<file path="src/rtl/fetch_buffer_pkg.sv">
// Shared types and constants for the two-instruction fetch buffer.
// Latency: n/a (declarations only).
// Backpressure: n/a.
// Contents: word/slot widths, the stored entry record {pc, bundle}, and a
// wrapping PC adder used for the head-bundle address outputs.

package fetch_buffer_pkg;

   localparam int WORD_W      = 16;               // PC and instruction word width
   localparam int SLOT_W      = 16;               // one instruction slot
   localparam int SLOTS       = 2;                // instructions per bundle
   localparam int BUNDLE_W    = SLOT_W * SLOTS;   // 32-bit fetch bundle
   localparam int INSTR_BYTES = 2;                // byte stride between slots

   // One buffered bundle: address of slot 1 plus both instruction half-words.
   typedef struct packed {
      logic [WORD_W-1:0]   pc;
      logic [BUNDLE_W-1:0] bundle;
   } entry_t;

   // PC offset arithmetic wraps at 2^16 so addresses near the top of memory
   // roll over to low addresses instead of growing a carry bit.
   function automatic logic [WORD_W-1:0] pc_add(input logic [WORD_W-1:0] pc,
                                                input logic [WORD_W-1:0] offset);
      return pc + offset;
   endfunction

endpackage

</file>
<file path="src/rtl/fetch_buffer_ctrl.sv">
// Pointer/count bookkeeping for the fetch buffer circular queue.
// Latency: push/pop take effect on the next rising edge; flags are registered-state only.
// Backpressure: fetch_ready = !full; a full queue refuses writes even when popping.
// Ports:
//   clock, reset          - core clock, asynchronous active-low reset
//   fetch_valid, enable   - producer offers a bundle / consumer takes the head
//   flush                 - discard everything; wins over push and pop
//   push, pop             - qualified events for the storage array
//   wr_ptr, rd_ptr, count - queue state; empty/full/fetch_ready derived from count

module fetch_buffer_ctrl
   import fetch_buffer_pkg::*;
#(
   parameter  int DEPTH = 4,
   localparam int PTR_W = $clog2(DEPTH),
   localparam int CNT_W = PTR_W + 1
)(
   input  logic             clock,
   input  logic             reset,
   input  logic             fetch_valid,
   input  logic             enable,
   input  logic             flush,
   output logic             push,
   output logic             pop,
   output logic [PTR_W-1:0] wr_ptr,
   output logic [PTR_W-1:0] rd_ptr,
   output logic [CNT_W-1:0] count,
   output logic             empty,
   output logic             full,
   output logic             fetch_ready
);

   // Flags depend only on the registered count, so fetch_ready never
   // combinationally follows enable.
   assign empty       = (count == '0);
   assign full        = (count == CNT_W'(DEPTH));
   assign fetch_ready = !full;

   assign push = fetch_valid && !full && !flush;
   assign pop  = enable && !empty && !flush;

   // DEPTH is a power of two, so natural PTR_W-bit overflow is the modulo wrap.
   always_ff @(posedge clock or negedge reset) begin
      if (!reset) begin
         wr_ptr <= '0;
         rd_ptr <= '0;
         count  <= '0;
      end else if (flush) begin
         wr_ptr <= '0;
         rd_ptr <= '0;
         count  <= '0;
      end else begin
         if (push) wr_ptr <= wr_ptr + 1'b1;
         if (pop)  rd_ptr <= rd_ptr + 1'b1;
         case ({push, pop})
            2'b10:   count <= count + 1'b1;
            2'b01:   count <= count - 1'b1;
            default: count <= count;
         endcase
      end
   end

endmodule

</file>
<file path="src/rtl/fetch_buffer.sv">
// Fetch buffer: queues two-instruction bundles between I-mem and the IF/ID stage.
// Latency: one cycle from accepted push to head visibility (no bypass).
// Backpressure: fetch_ready drops when DEPTH bundles are held; enable pops the head.
// Ports:
//   clock, reset                      - core clock, asynchronous active-low reset
//   fetch_valid/fetch_pc/fetch_bundle - incoming bundle, fetch_ready accepts it
//   enable, flush                     - consume head / discard all (redirect)
//   instr1/2, pc1/2, pc_plus2_1/2     - head bundle slots and their addresses
//   valid1/2, occupancy, empty, full  - head validity and fill status
// DEPTH must be a power of two and at least 2.

module fetch_buffer
   import fetch_buffer_pkg::*;
#(
   parameter  int DEPTH = 4,
   localparam int PTR_W = $clog2(DEPTH),
   localparam int CNT_W = PTR_W + 1
)(
   input  logic                clock,
   input  logic                reset,
   input  logic                fetch_valid,
   input  logic [WORD_W-1:0]   fetch_pc,
   input  logic [BUNDLE_W-1:0] fetch_bundle,
   output logic                fetch_ready,
   input  logic                enable,
   input  logic                flush,
   output logic [SLOT_W-1:0]   instr1,
   output logic [SLOT_W-1:0]   instr2,
   output logic [WORD_W-1:0]   pc1,
   output logic [WORD_W-1:0]   pc2,
   output logic [WORD_W-1:0]   pc_plus2_1,
   output logic [WORD_W-1:0]   pc_plus2_2,
   output logic                valid1,
   output logic                valid2,
   output logic [CNT_W-1:0]    occupancy,
   output logic                empty,
   output logic                full
);

   logic             push;
   logic             pop;
   logic [PTR_W-1:0] wr_ptr;
   logic [PTR_W-1:0] rd_ptr;

   entry_t mem [DEPTH];
   entry_t head;

   fetch_buffer_ctrl #(
      .DEPTH(DEPTH)
   ) u_ctrl (
      .clock       (clock),
      .reset       (reset),
      .fetch_valid (fetch_valid),
      .enable      (enable),
      .flush       (flush),
      .push        (push),
      .pop         (pop),
      .wr_ptr      (wr_ptr),
      .rd_ptr      (rd_ptr),
      .count       (occupancy),
      .empty       (empty),
      .full        (full),
      .fetch_ready (fetch_ready)
   );

   // Entries are cleared on reset so the head outputs are never X, even
   // while invalid. Flush only moves pointers; stale data stays unreadable.
   always_ff @(posedge clock or negedge reset) begin
      if (!reset) begin
         for (int i = 0; i < DEPTH; i++) begin
            mem[i] <= '0;
         end
      end else if (push) begin
         mem[wr_ptr] <= '{pc: fetch_pc, bundle: fetch_bundle};
      end
   end

   assign head = mem[rd_ptr];

   // Slot 1 (low half-word) is the older instruction of the bundle.
   assign instr1 = head.bundle[SLOT_W-1:0];
   assign instr2 = head.bundle[BUNDLE_W-1:SLOT_W];

   assign pc1        = head.pc;
   assign pc2        = pc_add(head.pc, WORD_W'(INSTR_BYTES));
   assign pc_plus2_1 = pc2;
   assign pc_plus2_2 = pc_add(head.pc, WORD_W'(2 * INSTR_BYTES));

   // A flushing cycle must not hand a bundle to decode.
   assign valid1 = !empty && !flush;
   assign valid2 = !empty && !flush;

endmodule

</file>
<file path="config.mk">
export PLATFORM = ihp-sg13g2
export DESIGN_NAME = fetch_buffer
export DESIGN_NICKNAME = d
export VERILOG_FILES = /design/src/rtl/fetch_buffer_pkg.sv /design/src/rtl/fetch_buffer_ctrl.sv /design/src/rtl/fetch_buffer.sv
export SDC_FILE = /design/constraint.sdc
export NUM_CORES = 1
export LEC_CHECK = 0
export ABC_AREA = 1
export BUFFER_PORTS_ARGS = -buffer_cell sg13g2_buf_1
export CORE_MARGIN = 22
export CORE_UTILIZATION = 57
export CTS_BUF_LIST = sg13g2_buf_8 sg13g2_buf_16
export CTS_CLUSTER_DIAMETER = 200
export DETAILED_ROUTE_END_ITERATION = 7
export PLACE_DENSITY = 0.82
export SLEW_MARGIN = 5
export SYNTH_ARGS = -nofsm -noshare
export SYNTH_HDL_FRONTEND = slang
export SYNTH_SLANG_ARGS = --single-unit
</file>
<file path="constraint.sdc">
create_clock -name clock -period 2 [get_ports clock]
set_clock_uncertainty 0.15 [all_clocks]
set_input_delay 0.2 -clock clock [delete_from_list [all_inputs] [get_ports clock]]
set_output_delay 0.2 -clock clock [all_outputs]
set_load 0.01 [all_outputs]
</file>
<file path="ihp-sg13g2_excerpts/config.mk">
# From ihp-sg13g2/config.mk (excerpt)
# A value set with ?= is a default, which the design's own settings replace.
export DONT_USE_CELLS += \
sg13g2_lgcp_1 \
sg13g2_sighold \
sg13g2_slgcp_1 \
sg13g2_dfrbp_2
export IO_PLACER_V ?= Metal2
export IO_PLACER_H ?= Metal3
export MIN_ROUTING_LAYER    ?= Metal2
export MAX_ROUTING_LAYER    ?= Metal5
</file>
<file path="ihp-sg13g2_excerpts/tech.lef">
# From ihp-sg13g2/lef/sg13g2_tech.lef (excerpt)
LAYER Metal1
  TYPE ROUTING ;
  DIRECTION HORIZONTAL ;
  PITCH 0.42 ;
  WIDTH 0.16 ;
END Metal1
LAYER Metal2
  TYPE ROUTING ;
  DIRECTION VERTICAL ;
  PITCH 0.48 ;
  WIDTH 0.20 ;
END Metal2
LAYER Metal3
  TYPE ROUTING ;
  DIRECTION HORIZONTAL ;
  PITCH 0.42 ;
  WIDTH 0.20 ;
END Metal3
LAYER Metal4
  TYPE ROUTING ;
  DIRECTION VERTICAL ;
  PITCH 0.48 ;
  WIDTH 0.20 ;
END Metal4
LAYER Metal5
  TYPE ROUTING ;
  DIRECTION HORIZONTAL ;
  PITCH 0.42 ;
  WIDTH 0.20 ;
END Metal5
# From ihp-sg13g2/lef/sg13g2_stdcell.lef (excerpt)
SITE CoreSite
  CLASS CORE ;
  SIZE 0.48 BY 3.78 ;
END CoreSite
</file>
<file path="ihp-sg13g2_excerpts/setRC.tcl">
# From ihp-sg13g2/setRC.tcl (excerpt)
# Resistance in kohm and capacitance in pF, per um of wire. Final timing uses extracted values instead.
set_layer_rc -layer Metal2 -resistance 2.53519E-03 -capacitance 1.69121E-04
set_layer_rc -layer Metal3 -resistance 1.54329E-03 -capacitance 1.82832E-04
set_layer_rc -layer Metal4 -resistance 6.31424E-04 -capacitance 1.66454E-04
set_layer_rc -layer Metal5 -resistance 6.84051E-04 -capacitance 8.57431E-05
set_wire_rc -signal -resistance 2.07259E-03 -capacitance 1.73072E-04
set_wire_rc -clock -resistance 2.48603E-03 -capacitance 1.44812E-04
</file>
<file path="ihp-sg13g2_excerpts/cells.lib">
/* Parts of the Liberty data used for synthesis and timing (excerpt, values as in the source). It
   holds, for a selection of cell families, the type with the most total area after synthesis of run
   1. It also covers part of the worst setup path after layout of run 1. Delay tables are given for
   some arcs of that path, cut to the rows and columns near its slews and loads. The other tables
   are samples, cut to their first index points. Everything else is left out. */
/* ihp-sg13g2/lib/sg13g2_stdcell_typ_1p20V_25C.lib */
library (sg13g2_stdcell_typ_1p20V_25C) {
  delay_model : table_lookup;
  capacitive_load_unit (1,pf);
  leakage_power_unit : "1pW";
  time_unit : "1ns";
  voltage_unit : "1V";
  nom_temperature : 25;
  nom_voltage : 1.2;
  operating_conditions (sg13g2_stdcell_typ_1p20V_25C) {
    process : 1;
    temperature : 25;
    voltage : 1.2;
  }
  power_lut_template (POWER_7x7ds1) {
    variable_1 : input_transition_time;
    variable_2 : total_output_net_capacitance;
  }
  lu_table_template (TIMING_DELAY_7x7ds1) {
    variable_1 : input_net_transition;
    variable_2 : total_output_net_capacitance;
  }
  power_lut_template (passive_POWER_7x1ds1) {
    variable_1 : input_transition_time;
  }
  cell (sg13g2_buf_8) {
    area : 23.5872;
    pin (X) {
      direction : "output";
      function : "A";
      timing () {
        related_pin : "A";
        timing_sense : positive_unate;
        timing_type : combinational;
        cell_fall (TIMING_DELAY_7x7ds1) {
          index_1 ("0.0186, 0.0966");
          index_2 ("0.001, 0.1872, 0.312");
          values ( \
            "0.0630408, 0.128584, 0.164302", \
            "0.100198, 0.166951, 0.202729" \
          );
        }
      }
    }
    pin (A) {
      direction : "input";
      capacitance : 0.00856578;
    }
  }
  cell (sg13g2_dfrbpq_1) {
    area : 48.9888;
    cell_leakage_power : 510.516;
    pin (Q) {
      direction : "output";
      function : "IQ";
    }
    pin (CLK) {
      direction : "input";
      capacitance : 0.00276968;
      internal_power () {
        rise_power (passive_POWER_7x1ds1) {
          index_1 ("0.0186, 0.0966");
          values ( \
            "0.0110468, 0.0106605" \
          );
        }
      }
    }
    pin (D) {
      direction : "input";
      capacitance : 0.00141962;
    }
    pin (RESET_B) {
      direction : "input";
      capacitance : 0.00508666;
    }
    ff (IQ,IQN) {
      clear : "RESET_B'";
      clocked_on : "CLK";
      next_state : "D";
    }
  }
  cell (sg13g2_dfrbpq_2) {
    area : 50.8032;
    pin (Q) {
      direction : "output";
      function : "IQ";
      timing () {
        related_pin : "CLK";
        timing_sense : non_unate;
        timing_type : rising_edge;
        cell_fall (TIMING_DELAY_7x7ds1) {
          index_1 ("0.0186, 0.0966");
          index_2 ("0.001, 0.0468");
          values ( \
            "0.166796, 0.229169", \
            "0.204373, 0.266674" \
          );
        }
      }
    }
    pin (CLK) {
      direction : "input";
      capacitance : 0.00277906;
    }
    pin (D) {
      direction : "input";
      capacitance : 0.00142328;
    }
    pin (RESET_B) {
      direction : "input";
      capacitance : 0.00513072;
    }
    ff (IQ,IQN) {
      clear : "RESET_B'";
      clocked_on : "CLK";
      next_state : "D";
    }
  }
  cell (sg13g2_inv_2) {
    area : 7.2576;
    pin (Y) {
      direction : "output";
      function : "!(A)";
      timing () {
        related_pin : "A";
        timing_sense : negative_unate;
        timing_type : combinational;
        cell_fall (TIMING_DELAY_7x7ds1) {
          index_1 ("0.0186, 0.0966, 0.174");
          index_2 ("0.001, 0.0468");
          values ( \
            "0.0173028, 0.0716669", \
            "0.0342181, 0.117249", \
            "0.0429622, 0.15119" \
          );
        }
      }
    }
    pin (A) {
      direction : "input";
      capacitance : 0.00567488;
    }
  }
  cell (sg13g2_nand2_1) {
    area : 7.2576;
    cell_leakage_power : 81.2456;
    pin (Y) {
      direction : "output";
      function : "!(A*B)";
      internal_power () {
        related_pin : "B";
        rise_power (POWER_7x7ds1) {
          index_1 ("0.0186, 0.0966, 0.174");
          index_2 ("0.001, 0.0234");
          values ( \
            "0.00191815, 0.00206323", \
            "0.00176814, 0.00192937", \
            "0.00188254, 0.00186873" \
          );
        }
      }
    }
    pin (A) {
      direction : "input";
      capacitance : 0.00288593;
    }
    pin (B) {
      direction : "input";
      capacitance : 0.00297812;
    }
  }
  cell (sg13g2_nand2_2) {
    area : 10.8864;
    pin (Y) {
      direction : "output";
      function : "!(A*B)";
      timing () {
        related_pin : "B";
        timing_sense : negative_unate;
        timing_type : combinational;
        cell_fall (TIMING_DELAY_7x7ds1) {
          index_1 ("0.0186, 0.0966, 0.174");
          index_2 ("0.001, 0.0468, 0.078");
          values ( \
            "0.0335398, 0.133185, 0.199677", \
            "0.0573555, 0.170153, 0.237361", \
            "0.0707263, 0.201703, 0.271956" \
          );
        }
      }
    }
    pin (A) {
      direction : "input";
      capacitance : 0.00559162;
    }
    pin (B) {
      direction : "input";
      capacitance : 0.00571313;
    }
  }
  cell (sg13g2_o21ai_1) {
    area : 9.072;
    cell_leakage_power : 126.64;
    pin (Y) {
      direction : "output";
      function : "!((A1+A2)*B1)";
    }
    pin (A1) {
      direction : "input";
      capacitance : 0.00337155;
    }
    pin (A2) {
      direction : "input";
      capacitance : 0.0033406;
    }
    pin (B1) {
      direction : "input";
      capacitance : 0.00320963;
    }
  }
}
</file>
== Cells and area after synthesis of run 1, for the excerpt's cell types ==
{| class="wikitable"
|+ Instances and area
! cell type !! count !! area (um^2)
|-
| dfrbpq_1 || 199 || 9748.8
|-
| nand2_1 || 334 || 2424.0
|-
| o21ai_1 || 203 || 1841.6
|-
| nand2_2 || 10 || 108.9
|-
| buf_8 || 3 || 70.8
|-
| inv_2 || 4 || 29.0
|-
| types not in the excerpt (21) || 386 || 3444.2
|-
| total || 1139 || 17667.3
|}

== Slew, load and delay along the final worst setup path of run 1 ==
Loads are pin plus wire capacitance. Wire resistance can move a delay away from a plain table lookup.

* Kind: reg2out
* Clock arrival at the launching flip-flop: 0.3764 ns

{| class="wikitable"
|+ Arcs
! cell type !! timing arc !! edges !! wire delay to the input (ns) !! input slew (ns) !! load (pF) !! arc delay (ns) !! output arrival (ns)
|-
| dfrbpq_2 || CLK -> Q || rise -> fall || 0.0000 || 0.0294 || 0.0237 || 0.2027 || 0.5791
|-
| buf_16 || A -> X || fall -> fall || 0.0004 || 0.0489 || 0.0891 || 0.0928 || 0.6723
|-
| buf_8 || A -> X || fall -> fall || 0.0013 || 0.0324 || 0.0268 || 0.0787 || 0.7522
|-
| nor2b_2 || A -> Y || fall -> rise || 0.0001 || 0.0255 || 0.0091 || 0.0567 || 0.8090
|-
| inv_2 || A -> Y || rise -> fall || 0.0001 || 0.0544 || 0.0054 || 0.0315 || 0.8406
|-
| a22oi_1 || B1 -> Y || fall -> rise || 0.0000 || 0.0202 || 0.0163 || 0.1479 || 0.9885
|-
| buf_1 || A -> X || rise -> rise || 0.0005 || 0.1682 || 0.0110 || 0.1319 || 1.1209
|-
| nand2_2 || B -> Y || rise -> fall || 0.0002 || 0.0566 || 0.0202 || 0.0894 || 1.2105
|-
| nor2b_2 || A -> Y || fall -> rise || 0.0004 || 0.0802 || 0.0137 || 0.0878 || 1.2987
|-
| buf_8 || A -> X || rise -> rise || 0.0001 || 0.0802 || 0.0432 || 0.1021 || 1.4010
|-
| nand2_2 || B -> Y || rise -> fall || 0.0007 || 0.0360 || 0.0127 || 0.0650 || 1.4667
|-
| nor2_2 || B -> Y || fall -> rise || 0.0002 || 0.0509 || 0.0191 || 0.0990 || 1.5658
|-
| xnor2_1 || B -> Y || rise -> rise || 0.0002 || 0.0972 || 0.0097 || 0.1302 || 1.6963
|-
| buf_2 || A -> X || rise -> rise || 0.0001 || 0.1141 || 0.0158 || 0.1220 || 1.8184
|}

* Data arrival time: 1.8187 ns
* Data required time: 1.6500 ns
* Slack: -0.1687 ns

==> impl_metrics.py, run 1 <==
metrics = {
    "floorplanning": {
        "n_tap_cell": 0,
        "core_um2": 30550,
        "start_util_pct": 57.84,
        "die_h_um": 220.1,
        "die_w_um": 220.1,
        "rows": 46,
        "pin_count": 157,
        "dieArea_um2": 48430,
    },
    "critical_path": {
        "worst_ep_required_time_ps": 1650,
        "critical_path_class": "flip-flop to output pin",
        "slowest_delay_ps": 200,
        "r2r_start": "u_ctrl.count[0]$_DFFE_PN0P_",
        "worstPathArrival_ps": 1820,
        "cp_cell_sequence": "buf_16, buf_8, nor2b_2, inv_2, a22oi_1, buf_1, nand2_2, nor2b_2, buf_8, nand2_2, nor2_2, xnor2_1, buf_2",
        "endpoint_kind": "output pin",
        "crit_buf_inv": 6,
        "worst_path_dominant_cell_family": "buffers and inverters",
        "ff2ff_path_depth": 10,
        "crit_fanout": 7,
        "critical-path-slowest-cell": "dfrbpq_2",
        "r2r_end": "mem[34]$_DFFE_PN0P_",
        "r2r_slack_ps": 210,
        "start_kind": "flip-flop",
    },
    "timing": {
        "finalHoldViolCount": 0,
        "setup_viol": 25,
        "slew_headroom_pct": 87.73,
        "fin_crit_ps": 2169,
        "timing.final.crit_share_pct": 108.4,
        "worst_slack_ps": -168.7,
        "totalNegativeSetupSlack_ps": -2091,
        "worstMarginPinSlew_ps": 307.8,
        "rsz0062_at_grt": "true",
        "drv_fanout": 1,
        "fmax_ghz": 0.4611,
        "slew_viol_final": 0,
        "whs_ps": 38.22,
    },
    "outcome": {
        "status": "finished with violations",
        "violations": "fanout limit, setup timing",
    },
    "yosys": {
        "ys.flop_type": "dfrbpq_1",
        "yosysUniqueCellTypes": 27,
        "synthCells": 1139,
        "syn_area_um2": 17670,
        "synth-simple-area-share_pct": 18.37,
        "synth_compound_area_share_pct": 16.94,
        "postSynthAreaPerCell_um2": 15.51,
        "yosysTopAreaCell": "dfrbpq_1",
        "ys_warn_count": 1,
        "ys_ff_latch": 199,
        "ys_top_cells_by_count": "nand2_1 (334), o21ai_1 (203), dfrbpq_1 (199)",
        "synth-xor-area-share_pct": 1.397,
        "yosysSeqAreaShare_pct": 55.18,
        "yosysMostFrequentCell": "nand2_1",
        "synth_area_leaders": "dfrbpq_1 (55%), nand2_1 (14%), o21ai_1 (10%)",
        "muxShareOfSynthArea_pct": 0,
        "synth_top_area_share_pct": 55.18,
        "synth_nets": 1192,
        "synth_comb_area_leader": "simple AND/OR/NAND/NOR gates",
    },
    "clock_network": {
        "clkSinkCount": 199,
        "clock_latency_ps": 380,
        "cts_tree": "built",
        "numCtsBuffers": 49,
        "htreeDepth": 5,
        "root_buffer": "buf_8",
        "clockBufferDepth": 3,
        "clkSlewWorstSetupHoldPaths_ps": 30,
    },
    "global_route": {
        "grt_max_degree": 17,
        "gr-total-overflow": 0,
        "grt_pass1_vias": 8999,
        "grt_usage_pct": 10.79,
        "antenna_found_initial": 0,
        "grt_pass1_wl_um": 61280,
    },
    "route": {
        "post_drt_wl_per_cell_um": 26.69,
        "drtIter0Drc": 604,
        "via_per_inst": 6.146,
        "dr.pass1.iters": 5,
        "routed-wl-metal4_um": 1997,
        "wl_metal3_um": 17040,
        "drc_errors": 0,
        "num_vias": 9200,
        "metal2Wirelength_um": 20910,
        "ant_nets": 0,
        "wirelength_um": 39950,
    },
    "final_layout": {
        "utilization_pct": 72.99,
        "num_antenna_cells": 0,
        "design_area_um2": 22300,
        "syn_to_final_growth_pct": 26.19,
        "drive_above_1_share_pct": 12.89,
        "nets": 1545,
    },
    "run": {
        "drv_cap": 0,
    },
    "place": {
        "postPlaceCellArea_um2": 19050,
        "gp_congestion": 0.5819,
        "dp_hpwl_um": 28240,
        "io_buffers": 156,
    },
    "power_and_ir_drop": {
        "power_mw": 15.71,
        "leakage_nw": 700.7,
        "power.density_nw_per_um2": 704.6,
        "irDropWorstVdd_mv": 10.29,
    },
    "worst_hold_path": {
        "min_from": "fetch_valid",
        "hold_depth": 4,
        "min_path_type": "input pin to flip-flop",
        "hold_end": "u_ctrl.wr_ptr[0]$_DFFE_PN0P_",
    },
}
-- worst max-delay path by stage --
stage / from / end / slack, ps / cells past startpoint
after floorplan: u_ctrl.rd_ptr[0]$_DFFE_PN0P_ / pc_plus2_1[13] / 390 / 15
after CTS: u_ctrl.rd_ptr[0]$_DFFE_PN0P_ / pc2[15] / -40 / 15
after detailed placement: u_ctrl.rd_ptr[0]$_DFFE_PN0P_ / pc_plus2_1[15] / 40 / 12
final: u_ctrl.rd_ptr[0]$_DFFE_PN0P_ / pc2[9] / -170 / 13
after global placement: u_ctrl.rd_ptr[0]$_DFFE_PN0P_ / pc2[14] / 120 / 13
after global routing: u_ctrl.rd_ptr[1]$_DFFE_PN0P_ / pc2[9] / -280 / 12
-- metrics by stage --
| stage | setup WS, ps | instances |
|---|---|---|
| 6_report | -168.7 | 1497 |
| 5_1_grt | -281.6 | 1497 |
| 4_1_cts | -43.93 | 1491 |
| 3_5_place_dp | 40.34 | 1348 |
| 3_3_place_gp | 117.9 | 1348 |
| 2_1_floorplan | 387.1 | 1139 |
-- layer usage --
metal   GRT usage (%)  vias to the layer above  part of all wire [%]
Metal5              0                        -                     0
Metal4         0.3303                        0                   5.0
Metal3          16.12                      313                    43
Metal2          28.13                     4296                    52
Metal1              -                     4591                     -
-- cell usage in the layout, fill, tap and decap left out, types with 2 or more instances in the layout --
master	n
xor2_1	3
dlygate4sd3_1	50
nand2_2	29
nor2_2	16
nand4_1	4
nor3_2	3
a21oi_1	81
nand3_1	25
a21oi_2	4
nand2_1	315
buf_1	274
buf_2	50
o21ai_1	203
buf_16	20
inv_4	2
nor2_1	13
dfrbpq_1	197
a22oi_1	35
buf_8	46
inv_2	4
nor2b_2	4
xnor2_1	14
buf_4	11
nor2b_1	8
dfrbpq_2	2
inv_1	79
-- registers in the layout, indices dropped and copies added, names as in the netlist --
register,flops
mem,192
u_ctrl.count,3
u_ctrl.rd_ptr,2
u_ctrl.wr_ptr,2
-- worst register-to-register path: stages, from the launching register on --
cell and delay [ps]:
dfrbpq_1 230, nor2_2 70, inv_1 50, nor2_1 60, nor2b_1 260, nand4_1 200, buf_4 160, buf_1 150
buf_1 190, nand2_1 90, o21ai_1 60
-- repair_timing --
item,4_1_cts,5_1_grt
pin swaps,26,20
resized for setup,69,55
endpoints found under the setup margin,57,56
hold buffers,50,0
setup buffers,37,14
hold endpoints to repair,195,0
-- power by group --
| part | switching (mW) | internal (mW) | total [mW] |
|---|---|---|---|
| logic | 2.44 | 1.74 | 4.18 |
| clock network | 1.20 | 2.38 | 3.59 |
| registers | 0.535 | 7.41 | 7.95 |
| total | 4.17 | 11.5 | 15.7 |
-- final cells by class --
class,instances,area [um^2]
inverters,79,477.2
repair buffers,402,3906
clock inverters,7,38.10
flip-flops and latches,199,9752
fillers,1280,8252
clock buffers,49,1504
multi-input cells,761,6617
-- logic make-up after synthesis --
logic type      Yosys count
flops                   199
xor+xnor                 17
simple gates            421
compound gates          323
buf+inv                 179
No activity file was read; power rests on OpenSTA's default activity.
==> inputs of run 2 (changes only) <==
- SKIP_LAST_GASP: not set -> 1
==> impl_metrics.py, run 2 (synthesis gave the netlist of run 1 again) <==
metrics = {
    "place": {
        "dp.cells": 1348,
        "gp_congestion": 0.5819,
        "dp_hpwl_um": 28240,
        "io_buffers": 156,
        "postPlaceCellArea_um2": 19050,
    },
    "critical_path": {
        "crit_buf_inv": 6,
        "endpoint_kind": "output pin",
        "ff2ff_path_depth": 9,
        "critical-path-slowest-cell": "dfrbpq_2",
        "worst_path_dominant_cell_family": "buffers and inverters",
        "crit_fanout": 7,
        "start_kind": "flip-flop",
        "slowest_delay_ps": 200,
        "r2r_slack_ps": 210,
        "worstPathArrival_ps": 1790,
        "worst_ep_required_time_ps": 1650,
        "cp_cell_sequence": "buf_16, buf_8, nor2b_2, inv_2, a22oi_1, buf_1, nand2_2, nor2b_2, buf_8, nand4_1, a21oi_1, buf_2",
        "critical_path_class": "flip-flop to output pin",
        "r2r_start": "u_ctrl.count[0]$_DFFE_PN0P_",
        "r2r_end": "mem[17]$_DFFE_PN0P_",
    },
    "run": {
        "drv_cap": 0,
    },
    "final_layout": {
        "regMostFlops": "mem",
        "fillers": 1296,
        "syn_to_final_growth_pct": 25.91,
        "biggestRegsByFlops": "mem x192, u_ctrl.count x3",
        "drive_above_1_share_pct": 12.53,
        "largest_reg_flops": 192,
        "nets": 1541,
        "final_common_cell": "nand2_1",
        "most-common-layout-cells": "nand2_1 (318), buf_1 (273), o21ai_1 (203)",
        "num_antenna_cells": 0,
        "layoutNonFillerInstCount": 1493,
        "design_area_um2": 22250,
    },
    "route": {
        "dr.pass1.iters": 5,
        "post_drt_wl_per_cell_um": 26.48,
        "num_vias": 9170,
        "drc_errors": 0,
        "wirelength_um": 39540,
        "top_layer": "Metal4",
        "via_per_inst": 6.142,
        "ant_nets": 0,
        "routed-wl-metal4_um": 1734,
        "metal2Wirelength_um": 20870,
        "drtIter0Drc": 580,
        "wl_metal3_um": 16930,
    },
    "worst_hold_path": {
        "min_path_type": "input pin to flip-flop",
        "hold_end": "u_ctrl.wr_ptr[0]$_DFFE_PN0P_",
        "hold_depth": 4,
        "min_from": "fetch_valid",
    },
    "global_route": {
        "grt_max_degree": 17,
        "antenna_found_initial": 0,
        "grt_usage_pct": 10.80,
        "gr-total-overflow": 0,
        "grt_pass1_vias": 8982,
        "grt_pass1_wl_um": 61280,
    },
    "timing": {
        "slew_viol_final": 0,
        "fmax_ghz": 0.4665,
        "rsz0062_at_grt": "true",
        "setup_viol": 26,
        "worstMarginPinSlew_ps": 314.1,
        "worst_slack_ps": -143.5,
        "timing.final.crit_share_pct": 107.2,
        "slew_headroom_pct": 87.47,
        "whs_ps": 40.37,
        "drv_fanout": 1,
        "finalHoldViolCount": 0,
        "fin_crit_ps": 2144,
    },
    "floorplanning": {
        "dieArea_um2": 48430,
        "die_w_um": 220.1,
        "n_tap_cell": 0,
        "start_util_pct": 57.84,
        "pin_count": 157,
        "rows": 46,
        "core_um2": 30550,
        "die_h_um": 220.1,
    },
    "clock_network": {
        "cts_tree": "built",
        "clock_latency_ps": 380,
        "numCtsBuffers": 49,
        "root_buffer": "buf_8",
        "clkSinkCount": 199,
        "clockBufferDepth": 3,
        "clkSlewWorstSetupHoldPaths_ps": 30,
        "htreeDepth": 5,
    },
    "power_and_ir_drop": {
        "leakage_nw": 700.8,
        "irDropWorstVdd_mv": 7.837,
        "power.density_nw_per_um2": 704.4,
    },
    "outcome": {
        "status": "finished with violations",
        "violations": "fanout limit, setup timing",
    },
}
run 2: worst max-delay path by stage:
| stage | start | endpoint | slack (ps) | cells past startpoint |
|---|---|---|---|---|
| 4_1_cts | u_ctrl.rd_ptr[0]$_DFFE_PN0P_ | pc2[15] | -40 | 15 |
| 3_5_place_dp | u_ctrl.rd_ptr[0]$_DFFE_PN0P_ | pc_plus2_1[15] | 40 | 12 |
| 5_1_grt | u_ctrl.rd_ptr[1]$_DFFE_PN0P_ | pc2[14] | -260 | 11 |
| 3_3_place_gp | u_ctrl.rd_ptr[0]$_DFFE_PN0P_ | pc2[14] | 120 | 13 |
| 2_1_floorplan | u_ctrl.rd_ptr[0]$_DFFE_PN0P_ | pc_plus2_1[13] | 390 | 15 |
| 6_report | u_ctrl.rd_ptr[0]$_DFFE_PN0P_ | pc2[14] | -140 | 12 |
run 2: worst reg2reg max path, delay by kind of cell, from the launching register on:
family	cells	stage delay, ps
DFF	1	230
buffers and inverters	4	540
and+or+nand+nor	4	590
AOI/OAI and AO/OA	1	130
run 2: cell type report:
| class | instances | area [um^2] | share of cell area (%) |
|---|---|---|---|
| Clock buffer | 49 | 1504 | 6.761 |
| Clock inverter | 7 | 38.10 | 0.1713 |
| Inverter | 79 | 473.6 | 2.129 |
| Multi-Input combinational cell | 761 | 6606 | 29.70 |
| Sequential cell | 199 | 9752 | 43.84 |
| Timing Repair Buffer | 398 | 3872 | 17.40 |
run 2: through the flow:
step / power [mW] / utilization, % / setup TNS (ps) / setup WS (ps)
final: 15.67 / 72.83 / -1614 / -143.5
after global placement: 11.35 / 62.37 / 0 / 117.9
after global routing: 16.38 / 72.83 / -6193 / -258.9
after detailed placement: 11.50 / 62.37 / 0 / 40.34
after CTS: 15.50 / 72.10 / -230.8 / -43.93
after floorplan: 10.19 / - / 0 / 387.1
run 2: what timing repair did:
item                                   4_1_cts  5_1_grt
hold buffers                                50        0
gates resized for setup                     67       50
setup buffers                               37       13
endpoints found under the hold margin      195        0
pin swaps                                   26       23
setup endpoints to repair                   57       56
run 2: report_power, final:
group | total [mW] | switching (mW) | internal, mW
Sequential | 7.95 | 0.536 | 7.41
Combinational | 4.13 | 2.41 | 1.72
Clock | 3.59 | 1.21 | 2.38
run 2: routing by layer:
metal / up-vias / global-route usage (%)
Metal4: 0 / 0.3028
Metal1: 4578 / -
Metal5: - / 0
Metal2: 4287 / 28.20
Metal3: 305 / 16.10
==> inputs of run 3 (changes only) <==
- CORE_MARGIN: 22 -> 20
==> impl_metrics.py, run 3 (synthesis gave the netlist of run 1 again) <==
metrics = {
    "critical_path": {
        "slowest_delay_ps": 190,
        "critical-path-slowest-cell": "dfrbpq_1",
        "start_kind": "flip-flop",
        "cp_cell_sequence": "buf_8, nand2_1, nand3_1, nand2_2, nor2_2, nand3_1, buf_4, nor2_2, buf_1, nand2_2, xnor2_1, buf_1",
        "critical_path_class": "flip-flop to output pin",
        "endpoint_kind": "output pin",
        "crit_fanout": 8,
        "ff2ff_path_depth": 9,
        "worst_ep_required_time_ps": 1650,
        "r2r_start": "u_ctrl.count[0]$_DFFE_PN0P_",
        "r2r_end": "mem[20]$_DFFE_PN0P_",
        "worstPathArrival_ps": 1800,
        "r2r_slack_ps": 160,
    },
    "final_layout": {
        "num_antenna_cells": 0,
        "final_common_cell": "nand2_1",
        "largest_reg_flops": 192,
        "most-common-layout-cells": "nand2_1 (309), buf_1 (279), o21ai_1 (203)",
        "biggestRegsByFlops": "mem x192, u_ctrl.count x3",
        "regMostFlops": "mem",
        "syn_to_final_growth_pct": 26.59,
        "regArea_um2": 9749,
        "design_area_um2": 22370,
        "nets": 1559,
        "multi_input_area_um2": 6648,
        "drive_above_1_share_pct": 13.83,
        "utilization_pct": 74.85,
        "fillers": 1227,
    },
    "global_route": {
        "grt_max_degree": 17,
        "grt_usage_pct": 10.73,
        "gr-total-overflow": 0,
        "grt_pass1_vias": 9035,
        "antenna_found_initial": 0,
        "grt_pass1_wl_um": 60430,
    },
    "place": {
        "postPlaceCellArea_um2": 19100,
        "dp_hpwl_um": 27550,
        "gp_congestion": 0.5915,
        "io_buffers": 156,
    },
    "power_and_ir_drop": {
        "irDropWorstVdd_mv": 18.79,
        "p_comb_share_pct": 26.5,
        "seq_power_share_pct": 50.7,
        "clkPwrFrac_pct": 22.8,
        "internal_power_mw": 11.55,
        "leakage_nw": 655.1,
        "power_mw": 15.69,
        "p_switching_mw": 4.136,
        "switching_share_pct": 26.37,
        "power.density_nw_per_um2": 701.4,
    },
    "timing": {
        "rsz0062_at_grt": "true",
        "slew_viol_final": 0,
        "worst_slack_ps": -145.8,
        "setup_viol": 26,
        "drv_fanout": 1,
        "slew_headroom_pct": 86.70,
        "finalHoldViolCount": 0,
        "fmax_ghz": 0.4660,
        "fin_crit_ps": 2146,
        "totalNegativeSetupSlack_ps": -2225,
        "worstMarginPinSlew_ps": 333.5,
        "timing.final.crit_share_pct": 107.3,
    },
    "floorplanning": {
        "n_tap_cell": 0,
        "rows": 45,
        "start_util_pct": 59.13,
        "die_w_um": 216.1,
        "pin_count": 157,
        "core_um2": 29880,
        "die_h_um": 216.1,
        "dieArea_um2": 46680,
    },
    "worst_hold_path": {
        "hold_end": "u_ctrl.wr_ptr[0]$_DFFE_PN0P_",
        "min_path_type": "input pin to flip-flop",
        "min_from": "fetch_valid",
        "hold_depth": 4,
    },
    "route": {
        "dr.pass1.iters": 5,
        "drc_errors": 0,
        "drtIter0Drc": 511,
        "num_vias": 9319,
        "wirelength_um": 38880,
        "post_drt_wl_per_cell_um": 25.73,
        "ant_nets": 0,
        "via_per_inst": 6.167,
    },
    "clock_network": {
        "clockBufferDepth": 3,
        "cts_tree": "built",
        "clock_latency_ps": 370,
        "clkSinkCount": 199,
        "clkSlewWorstSetupHoldPaths_ps": 30,
        "htreeDepth": 5,
        "numCtsBuffers": 49,
        "root_buffer": "buf_8",
    },
    "outcome": {
        "status": "finished with violations",
        "violations": "fanout limit, setup timing",
    },
    "run": {
        "drv_cap": 0,
    },
}
run 3: cell count changes in the layout (fill, tap and decap cells not counted), moves of 6 or more:
cell | before | now
buf_2 | 47 | 60
nand2_1 | 318 | 309
buf_1 | 273 | 279
nand2_2 | 26 | 35
run 3: layout make-up:
class,count,share of cell area (%)
flip-flops and latches,199,43.59
multi-input cells,761,29.72
repair buffers,416,17.69
clock buffers,49,6.725
inverters,79,2.101
clock inverters,7,0.1704
run 3: worst max-delay path: cells and delay by family (launching register included):
| kind | cells | cell delay [ps] |
|---|---|---|
| and+or+nand+nor | 7 | 690 |
| buffers and inverters | 4 | 450 |
| DFF | 1 | 190 |
| xor gates and xnor gates | 1 | 90 |
run 3: how the worst max path moves through the flow:
stage / start / to / slack, ps / cells after the start
2_1_floorplan: u_ctrl.rd_ptr[0]$_DFFE_PN0P_ / pc_plus2_1[13] / 390 / 15
3_5_place_dp: u_ctrl.count[0]$_DFFE_PN0P_ / mem[118]$_DFFE_PN0P_ / 40 / 8
5_1_grt: u_ctrl.rd_ptr[0]$_DFFE_PN0P_ / pc_plus2_2[12] / -230 / 12
6_report: u_ctrl.rd_ptr[0]$_DFFE_PN0P_ / pc_plus2_2[12] / -150 / 12
4_1_cts: u_ctrl.rd_ptr[0]$_DFFE_PN0P_ / pc2[15] / -70 / 12
3_3_place_gp: u_ctrl.count[0]$_DFFE_PN0P_ / mem[119]$_DFFE_PN0P_ / 130 / 8
run 3: timing repair:
action | in CTS | in global routing
setup buffers | 38 | 15
setup endpoints to repair | 53 | 59
gates cloned | 0 | 0
hold endpoints to repair | 195 | 0
gates resized for setup | 93 | 41
pin swaps | 24 | 19
hold buffers | 50 | 0
run 3: power by group through the flow:
stage / sequential (mW) / combinational (mW) / clock [mW]
final: 7.95 / 4.16 / 3.58
after global routing: 8.05 / 4.59 / 3.75
after CTS: 7.94 / 3.96 / 3.59
after detailed placement: 7.97 / 3.49 / 0
after global placement: 7.94 / 3.37 / 0
after floorplan: 7.80 / 2.39 / 0
run 3: metal layers:
metal   wire (um)  global-route usage [%]
Metal3      16840                   16.59
Metal5          0                       0
Metal2      20180                   27.32
Metal4       1853                  0.2341
run 3: through the flow:
stage          hold slack, ps  std cells  setup slack, ps
6_report                74.96       1511           -145.8
5_1_grt                 65.00       1511           -233.2
4_1_cts                 34.06       1502           -67.49
3_5_place_dp            130.8       1359            44.41
3_3_place_gp            127.1       1359            130.9
2_1_floorplan           108.7       1139            387.1
